### src/rtl/serial_pkg.sv
// Shared types and constants for the serial pattern transmitter.
//   state_t : transmitter FSM states (PAR used only with parity enabled)
//   X_IDLE  : level driven on the serial line when nothing is being sent
//   lw_of   : width of a length field able to hold 0..width
package serial_pkg;

  typedef enum logic [1:0] {
    IDLE = 2'd0,
    SEND = 2'd1,
    PAR  = 2'd2
  } state_t;

  localparam logic X_IDLE = 1'b0;

  function automatic int unsigned lw_of(input int unsigned width);
    return $clog2(width + 1);
  endfunction

endpackage

### src/rtl/serial_pattern_tx_if.sv
// Start/ready/done handshake plus serial line of the pattern transmitter.
//   start, din, nbits : request from the controller
//   x                 : serial data out
//   ready, busy, done : transmitter status
interface serial_pattern_tx_if
  import serial_pkg::*;
#(
  parameter int unsigned WIDTH = 8
);
  localparam int unsigned LW = lw_of(WIDTH);

  logic             start;
  logic [WIDTH-1:0] din;
  logic [LW-1:0]    nbits;
  logic             x;
  logic             ready;
  logic             busy;
  logic             done;

  modport master (
    output start, din, nbits,
    input  x, ready, busy, done
  );

  modport slave (
    input  start, din, nbits,
    output x, ready, busy, done
  );
endinterface

### src/rtl/serial_pattern_tx_piso_shift.sv
// WIDTH-bit parallel-in/serial-out register, MSB first.
//   clk, rst   : clock, async active-high reset (clears register)
//   i_load     : load i_din (takes priority over shift)
//   i_shift    : shift left by one, filling with the idle line level
//   i_din      : parallel load value
//   o_msb      : current MSB, registered
module piso_shift
  import serial_pkg::*;
#(
  parameter int unsigned WIDTH = 8
) (
  input  logic             clk,
  input  logic             rst,
  input  logic             i_load,
  input  logic             i_shift,
  input  logic [WIDTH-1:0] i_din,
  output logic             o_msb
);

  logic [WIDTH-1:0] r_sr;

  always_ff @(posedge clk or posedge rst) begin
    if (rst) begin
      r_sr <= '0;
    end else if (i_load) begin
      r_sr <= i_din;
    end else if (i_shift) begin
      r_sr <= {r_sr[WIDTH-2:0], X_IDLE};
    end
  end

  assign o_msb = r_sr[WIDTH-1];

endmodule

### src/rtl/serial_pattern_tx.sv
// Serial pattern transmitter: loads up to WIDTH bits and sends them MSB-first,
// one bit per clock, with a start/ready/done handshake.
//   clk, rst : clock, async active-high reset
//   bus      : serial_pattern_tx_if.slave (start/din/nbits in; x/ready/busy/done out)
// Optional: define SERIAL_PATTERN_TX_PARITY_EN to append an even-parity bit.
module serial_pattern_tx
  import serial_pkg::*;
#(
  parameter int unsigned WIDTH = 8
) (
  input  logic               clk,
  input  logic               rst,
  serial_pattern_tx_if.slave bus
);

  localparam int unsigned   LW    = lw_of(WIDTH);
  localparam logic [LW-1:0] N_MAX = LW'(WIDTH);

  state_t           r_state;
  state_t           w_state_nxt;
  logic [LW-1:0]    r_cnt;
  logic [LW-1:0]    w_cnt_nxt;
  logic [LW-1:0]    w_nbits;
  logic             r_ready;
  logic             r_busy;
  logic             r_done;
  logic             w_done_nxt;
  logic             w_load;
  logic             w_shift;
  logic             w_msb;
  logic [WIDTH-1:0] w_aligned;
  logic [WIDTH-1:0] w_load_val;

  // Clamp the requested length, then left-align so din[n-1] lands on the MSB.
  assign w_nbits   = (bus.nbits > N_MAX) ? N_MAX : bus.nbits;
  assign w_aligned = bus.din << (N_MAX - w_nbits);

`ifdef SERIAL_PATTERN_TX_PARITY_EN
  logic r_par;

  // Bits outside the aligned window are zero, so this is the XOR of the sent bits.
  always_ff @(posedge clk or posedge rst) begin
    if (rst) begin
      r_par <= 1'b0;
    end else if (r_state == IDLE && w_load) begin
      r_par <= ^w_aligned;
    end
  end
`endif

  // State, counter and registered status.
  always_ff @(posedge clk or posedge rst) begin
    if (rst) begin
      r_state <= IDLE;
      r_cnt   <= '0;
      r_ready <= 1'b1;
      r_busy  <= 1'b0;
      r_done  <= 1'b0;
    end else begin
      r_state <= w_state_nxt;
      r_cnt   <= w_cnt_nxt;
      r_ready <= (w_state_nxt == IDLE);
      r_busy  <= (w_state_nxt != IDLE);
      r_done  <= w_done_nxt;
    end
  end

  // Next state; done is computed one cycle early so it lines up with the last bit.
  always_comb begin
    w_state_nxt = r_state;
    w_cnt_nxt   = r_cnt;
    w_load      = 1'b0;
    w_shift     = 1'b0;
    w_load_val  = w_aligned;
    w_done_nxt  = 1'b0;
    case (r_state)
      IDLE: begin
        if (bus.start) begin
          if (w_nbits == '0) begin
            w_done_nxt = 1'b1;
          end else begin
            w_load      = 1'b1;
            w_cnt_nxt   = w_nbits;
            w_state_nxt = SEND;
`ifdef SERIAL_PATTERN_TX_PARITY_EN
            w_done_nxt  = 1'b0;
`else
            w_done_nxt  = (w_nbits == LW'(1));
`endif
          end
        end
      end
      SEND: begin
        w_cnt_nxt = r_cnt - LW'(1);
        if (r_cnt == LW'(1)) begin
`ifdef SERIAL_PATTERN_TX_PARITY_EN
          // Overwrite the drained register with the parity bit for one cycle.
          w_state_nxt = PAR;
          w_load      = 1'b1;
          w_load_val  = {r_par, {(WIDTH-1){X_IDLE}}};
          w_done_nxt  = 1'b1;
`else
          w_state_nxt = IDLE;
          w_shift     = 1'b1;
`endif
        end else begin
          w_shift = 1'b1;
`ifdef SERIAL_PATTERN_TX_PARITY_EN
          w_done_nxt = 1'b0;
`else
          w_done_nxt = (r_cnt == LW'(2));
`endif
        end
      end
`ifdef SERIAL_PATTERN_TX_PARITY_EN
      PAR: begin
        w_state_nxt = IDLE;
        w_shift     = 1'b1;
      end
`endif
      default: w_state_nxt = IDLE;
    endcase
  end

  piso_shift #(.WIDTH(WIDTH)) u_piso (
    .clk     (clk),
    .rst     (rst),
    .i_load  (w_load),
    .i_shift (w_shift),
    .i_din   (w_load_val),
    .o_msb   (w_msb)
  );

  assign bus.x     = w_msb;
  assign bus.ready = r_ready;
  assign bus.busy  = r_busy;
  assign bus.done  = r_done;

endmodule

### src/flat_wrapper.sv
// flat-port wrapper written by rule: the top's interface ports become plain ports
module serial_pattern_tx_flat import serial_pkg::*;
#(
  parameter int unsigned WIDTH = 8
)
  (clk, rst, bus_start, bus_din, bus_nbits, bus_x, bus_ready, bus_busy, bus_done);
  serial_pattern_tx_if #(.WIDTH(WIDTH)) bus_i ();
  input  logic clk;
  input  logic rst;
  input wire logic [$bits(bus_i.start)-1:0] bus_start;
  input wire logic [$bits(bus_i.din)-1:0] bus_din;
  input wire logic [$bits(bus_i.nbits)-1:0] bus_nbits;
  output wire logic [$bits(bus_i.x)-1:0] bus_x;
  output wire logic [$bits(bus_i.ready)-1:0] bus_ready;
  output wire logic [$bits(bus_i.busy)-1:0] bus_busy;
  output wire logic [$bits(bus_i.done)-1:0] bus_done;
  assign bus_i.start = bus_start;
  assign bus_i.din = bus_din;
  assign bus_i.nbits = bus_nbits;
  assign bus_x = bus_i.x;
  assign bus_ready = bus_i.ready;
  assign bus_busy = bus_i.busy;
  assign bus_done = bus_i.done;
  serial_pattern_tx #(.WIDTH(WIDTH)) u_core (.clk(clk), .rst(rst), .bus(bus_i));
endmodule
### config.mk
export PLATFORM = asap7
export DESIGN_NAME = serial_pattern_tx_flat
export DESIGN_NICKNAME = d
export VERILOG_FILES = /design/src/rtl/serial_pkg.sv /design/src/rtl/serial_pattern_tx_if.sv /design/src/rtl/serial_pattern_tx_piso_shift.sv /design/src/rtl/serial_pattern_tx.sv /design/src/flat_wrapper.sv
export SDC_FILE = /design/constraint.sdc
export NUM_CORES = 1
export LEC_CHECK = 0
export BUFFER_PORTS_ARGS = -buffer_cell BUFx2_ASAP7_75t_R
export CORE_MARGIN = 3
export CORE_UTILIZATION = 45
export CORNER = WC
export CTS_CLUSTER_DIAMETER = 40
export DETAILED_ROUTE_END_ITERATION = 12
export PLACE_DENSITY = 0.75
export SLEW_MARGIN = 20
export SYNTH_ARGS = -nofsm -noshare
export SYNTH_HDL_FRONTEND = slang
export SYNTH_SLANG_ARGS = --single-unit
### constraint.sdc
# times in ps, capacitances in fF
create_clock -name clk -period 504 [get_ports clk]
set_input_delay 151.2 -clock clk [delete_from_list [all_inputs] [get_ports clk]]
set_output_delay 151.2 -clock clk [all_outputs]
set_load 3 [all_outputs]
==> impl_metrics.ini, run 1 <==
[cts]
htreeDepth = 1
cts_tree = built
clk_latency_ps = 65
clockBufferDepth = 2
cts-hold-fix-buffers = 0
clk_pin_slew_ps = 45
post_cts_resized = 0
cts_sinks = 15
cts-root-buf = BUFx2
cts_setup_buffers = 0
cts_inserted_buffers = 3

[cells_and_area]
final_cell_mix = 24 x BUFx2, 17 x INVx1, 15 x DFFASRHQNx1, 15 x TIEHIx1, 12 x OA21x2
antenna_cells = 0
regArea_um2 = 5.686
multiInputGateArea_um2 = 9.127
num-fill-cells = 202
drive_above_1_share_pct = 36.02
fin_area_um2 = 19.45
nNetsFinal = 177
area_growth_pct = 17.02
mostFrequentLayoutCell = BUFx2

[timing]
slew_headroom_pct = 38.27
min_period_over_period_pct = 87.57
rsz0062_at_grt = no
max_freq_ghz = 2.266
tns_ps = 0
setup-violations-final = 0
skew_ps = 6.153
hold_viol = 0
period_minus_slack_ps = 441.4
worst_pin_slew_ps = 197.5
drv_slew = 0

[synthesis]
ys_seq_elements = 15
syn-instance-count = 134
synth_area_per_cell_um2 = 0.1240
synth_top_area_share_pct = 34.21
synthesis.area_um2 = 16.62
synth_top_area_cell = DFFASRHQNx1
yosys.cell_types.count = 27
ys_top_cells_by_area = DFFASRHQNx1 34%, OA21x2 7.4%, AO32x1 7.0%
synth_seq_area_share_pct = 34.21
yosysWarnings = 1

[worst_setup_path]
start_kind = flop
critPathMaxFanout = 9
arrival_ps = 290
end_kind = output pin
cp_cell_sequence = INVx2 -> BUFx2
cp_top_family = flip-flops
critPathBufInv = 2
worstPathRequired_ps = 353
critical-path-max-stage-delay_ps = 124
worstSetupPathType = flop to output pin
critPathSlowestCell = DFFASRHQNx1
worstRegToRegCells = 5
worst-path-stages = 2

[floorplanning]
rows = 21
die_x_um = 12.08
fp.dieArea_um2 = 145.9
coreArea_um2 = 34.29
dieHeight_um = 12.08
initial_utilization_pct = 48.47
io_pins = 19

[min_path]
min_path_cells = 2
hold_path.class = flop to flop

[place]
placed_cell_area_um2 = 19.03
io_buffers = 18
routabilityCongestion = 0.4713
hpwl_um = 288.1

[route]
drt_first_pass_iters = 3
drt-total-wl_um = 345
vias = 1299
drtIter0Drc = 45
wl_per_cell_um = 1.700
drc = 0
via_per_inst = 6.399
drtAntennaViolNets = 0

[grt]
grt.overflow.total = 0
grtUsageTotal_pct = 2.917
grt_max_degree = 16
grt_pass1_wl_um = 572
first_global_vias = 1180

[power]
p_leak_nw = 171.8
cellPowerDensity_nw_per_um2 = 8199
peakVddDrop_mv = 2.441

[job]
drv_cap = 0

[run_status]
outcome = completed
==> final timing paths <==
check                                       from                    end  slack, ps
setup / recovery                 u_core.bus.busy               bus_busy         63
hold / removal             u_core.u_piso.r_sr[0]  u_core.u_piso.r_sr[0]        103
setup reg to reg                 u_core.bus.busy  u_core.u_piso.r_sr[7]        123
hold reg to reg            u_core.u_piso.r_sr[0]  u_core.u_piso.r_sr[0]        103
max in group asynchronous                    rst       u_core.bus.ready        286
min in group asynchronous                    rst        u_core.r_cnt[0]        127
==> cells in the mapped netlist <==
library cell and number:
OA211x2 3, BUFx6f 1, BUFx3 1, AO21x1 10, BUFx2 10, AOI211x1 1
AO221x1 2, AND2x2 9, XNOR2x2 3, AOI21x1 1, NOR2x1 3, OAI21x1 3
OA21x2 12, AO32x1 10, OA31x2 1, OR2x2 2, DFFASRHQNx1 15, TIEHIx1 1
INVx1 17, AND3x1 10, AND4x1 1, INVx2 1, OA33x2 1, NAND3x1 1
OR3x1 10, NAND2x1 4, OA22x2 1
==> state kept, by name, summed over array words and instances (netlist names) <==
signal              count
u_core.bus.ready        1
u_core.bus.done         1
u_core.bus.busy         1
u_core.u_piso.r_sr      8
u_core.r_cnt            4
==> metal layers <==
metal | track usage, % | up-vias | routed length, um
M4 | 2.174 | 7 | 59
M3 | 4.802 | 80 | 143
M5 | 1.119 | 0 | 11
M2 | 6.368 | 702 | 130
M7 | 0 | - | 0
M6 | 0 | 0 | 0
M1 | - | 510 | -
==> per-stage QoR <==
stage	hold WS (ps)	std cells	util [%]	worst slack, ps	power, W
floorplan	112.9	148	-	75.36	0.0001337
global placement	104.9	199	55.48	30.18	0.0001393
detailed placement	104.2	199	55.48	27.88	0.0001404
CTS	103.3	203	56.72	60.80	0.0001605
global route	110.2	203	56.72	46.49	0.0001666
finish	103.4	203	56.72	62.63	0.0001595
==> logic make-up (layout without fill, tap and decap cells) <==
family / count (synthesis) / after routing / synth area share [%]
DFF: 15 / 15 / 34.21
and+or+nand+nor: 40 / 40 / 21.58
xor gates and xnor gates: 3 / 3 / 2.895
other: 1 / 15 / 0.2632
AOI/OAI and AO/OA: 45 / 45 / 30.44
buffers and inverters: 30 / 43 / 10.61
==> area by class of cell <==
cell class                      count  area share (%)
Tie cell                           15           3.373
Inverter                           18           4.123
Tap cell                           42           6.297
Timing Repair Buffer               21           7.871
Clock buffer                        4           2.174
Multi-Input combinational cell     88           46.93
Sequential cell                    15           29.24
==> worst reg2reg max path, delay by kind of cell (launching register included) <==
| kind | cells | stage delay (ps) |
|---|---|---|
| AOI/OAI and AO/OA | 3 | 134 |
| DFF | 1 | 118 |
| and+or+nand+nor | 2 | 101 |
==> report_power, final <==
group / internal [W] / switching (W) / total (W) / leakage, nW
clock: 0.0000113 / 0.00000912 / 0.0000204 / 7.07
combinational: 0.0000449 / 0.0000383 / 0.0000833 / 129
sequential: 0.0000468 / 0.00000889 / 0.0000557 / 35.6
total: 0.000103 / 0.0000563 / 0.000159 / 172
Power figures use the tool's default switching activity.
==> inputs of run 2 (changes only) <==
--- a/config.mk
+++ b/config.mk
@@ -11,8 +11,10 @@
 export CORNER = WC
 export CTS_CLUSTER_DIAMETER = 40
 export DETAILED_ROUTE_END_ITERATION = 12
-export PLACE_DENSITY = 0.75
+export PLACE_DENSITY = 0.74
 export SLEW_MARGIN = 20
 export SYNTH_ARGS = -nofsm -noshare
 export SYNTH_HDL_FRONTEND = slang
+export SYNTH_HIERARCHICAL = 1
+export SYNTH_MINIMUM_KEEP_SIZE = 0
 export SYNTH_SLANG_ARGS = --single-unit
==> run 2 against run 1 <==
Area after synthesis is 11% higher. Die area is 5.7% higher. Sequential power is 4.7% higher. Clock skew is 0.25 ps lower. Via count is 12% higher.
==> impl_metrics.ini, run 2 <==
[power]
clkPwrFrac_pct = 12.0
peakVddDrop_mv = 2.689
p_leak_nw = 192.3
combinationalPowerShare_pct = 52.9
pwr-share-seq_pct = 35.1
p_sw_w = 0.00005987
power.share.switching_pct = 36.05
cellPowerDensity_nw_per_um2 = 7943
intPower_w = 0.0001060

[route]
top_layer = M5
via_per_inst = 6.482
drt-total-wl_um = 369
drtIter0Drc = 77
wl_per_cell_um = 1.647
m3_length_um = 176
vias = 1452
drc = 0
wl_m4_um = 57
drt_first_pass_iters = 2
drtAntennaViolNets = 0
wl_m2_um = 124

[run_status]
outcome = completed

[worst_setup_path]
end_kind = output pin
worstPathRequired_ps = 353
critPathMaxFanout = 9
start_kind = flop
arrival_ps = 293
worstSetupPathType = flop to output pin

[place]
hpwl_um = 296.6
dp_cells = 220
dp_slack_ps = 34.29
io_buffers = 18
placed_cell_area_um2 = 20.48
routabilityCongestion = 0.5059

[floorplanning]
rows = 22
coreArea_um2 = 37.85
die_x_um = 12.41
dieHeight_um = 12.41
initial_utilization_pct = 48.92
io_pins = 19
fp.dieArea_um2 = 154.1

[timing]
drv_slew = 0
hold_viol = 0
rsz0062_at_grt = no
min_period_over_period_pct = 88.19
max_freq_ghz = 2.250
setup-violations-final = 0
tns_ps = 0
slew_headroom_pct = 40.27
setup_ws_ps = 59.50
skew_ps = 5.899
period_minus_slack_ps = 444.5
worst_pin_slew_ps = 191.1

[cts]
cts_sinks = 15
clockBufferDepth = 2
htreeDepth = 1
cts-root-buf = BUFx2
cts_tree = built
clk_latency_ps = 64
cts_inserted_buffers = 3
cts_setup_buffers = 0
clk_pin_slew_ps = 43
post_cts_resized = 0
cts-hold-fix-buffers = 0

[cells_and_area]
final_util_pct = 55.24
top_register = u_core/u_piso/r_sr
drive_above_1_share_pct = 36.67
antenna_cells = 0
largest_reg_flops = 8
fin_area_um2 = 20.91
top_regs = u_core/u_piso/r_sr: 8 flops, u_core/r_cnt: 4 flops
nNetsFinal = 196
final_cell_mix = 23 x BUFx2, 23 x INVx1, 21 x AO21x1
layoutNonFillerInstCount = 224
area_growth_pct = 12.91

[synthesis]
ys_top_cells_by_area = DFFASRHQNx1 31%, AO21x1 9.9%, OA21x2 6.1%
synth_area_per_cell_um2 = 0.1210
ys_top_cells_by_count = 23 x INVx1, 21 x AO21x1, 15 x DFFASRHQNx1, 11 x OA21x2
yosys.cell_types.count = 29
synth_top_area_cell = DFFASRHQNx1
yosysMostFrequentCell = INVx1
synth_flop_cell = DFFASRHQNx1
yosysWarnings = 34
syn-instance-count = 153
ys_seq_elements = 15
synthesis.area_um2 = 18.52
synth_top_area_share_pct = 30.71
ys_async_sr_fraction_pct = 100.0
synth_seq_area_share_pct = 30.71

[grt]
grtUsageTotal_pct = 2.887
first_global_vias = 1290
grt.overflow.total = 0
grt_max_degree = 16
grt_pass1_wl_um = 585

[min_path]
hold_path.class = input pin to asynchronous set/reset pin

[job]
drv_cap = 0
==> run 2: area by class of cell <==
class / instances / area, um^2
fill: 226 / 16.94
multi-input combinational: 102 / 10.07
sequential: 15 / 5.686
timing repair buffer: 20 / 1.458
inverter: 24 / 1.327
tap: 44 / 1.283
tie: 15 / 0.6561
clock buffer: 4 / 0.4228
==> run 2: path summary, 6_finish.rpt <==
check                                 startpoint               endpoint  slack (ps)  cells past startpoint
min in group clk           u_core/u_piso/r_sr[0]  u_core/u_piso/r_sr[0]         107                      2
setup / recovery               u_core/r_state[0]               bus_busy          59                      2
max in group asynchronous                    rst       u_core/bus.ready         344                      2
hold / removal                               rst      u_core/r_state[0]         100                      2
setup reg to reg               u_core/r_state[0]  u_core/u_piso/r_sr[6]         109                      4
hold reg to reg            u_core/u_piso/r_sr[0]  u_core/u_piso/r_sr[0]         107                      2
==> run 2: metal layers <==
| layer | up-vias | GRT usage [%] |
|---|---|---|
| M1 | 567 | - |
| M2 | 795 | 5.500 |
| M3 | 80 | 5.408 |
| M4 | 10 | 2.484 |
| M5 | 0 | 0.7979 |
| M6 | 0 | 0 |
| M7 | - | 0 |
==> run 2: per-stage QoR <==
step                      hold slack, ps   power, W
final                              100.4  0.0001661
after global routing               98.01  0.0001730
after CTS                          99.84  0.0001668
after detailed placement           110.7  0.0001469
after global placement             107.8  0.0001454
after floorplan                    103.9  0.0001442
==> run 2: cell families (layout without fill, tap and decap cells) <==
logic type      after synthesis  after routing  share of synthesized area (%)
compound gates               55             55                          30.71
xor+xnor                      2              2                          1.732
buf+inv                      34             48                          14.41
flops                        15             15                          30.71
other cells                   2             15                         0.4724
simple gates                 45             45                          21.97
==> run 2: power groups by stage <==
stage,clock (W),sequential (W),combinational [W]
after CTS,0.0000202,0.0000584,0.0000881
after detailed placement,0,0.0000592,0.0000877
after global placement,0,0.0000589,0.0000865
after global routing,0.0000212,0.0000594,0.0000925
final,0.0000199,0.0000583,0.0000878
after floorplan,0,0.0000559,0.0000883
==> run 2: worst max-delay path: stages, from the launching register on <==
cell         delay [ps]
DFFASRHQNx1         140
INVx1                42
BUFx2                46
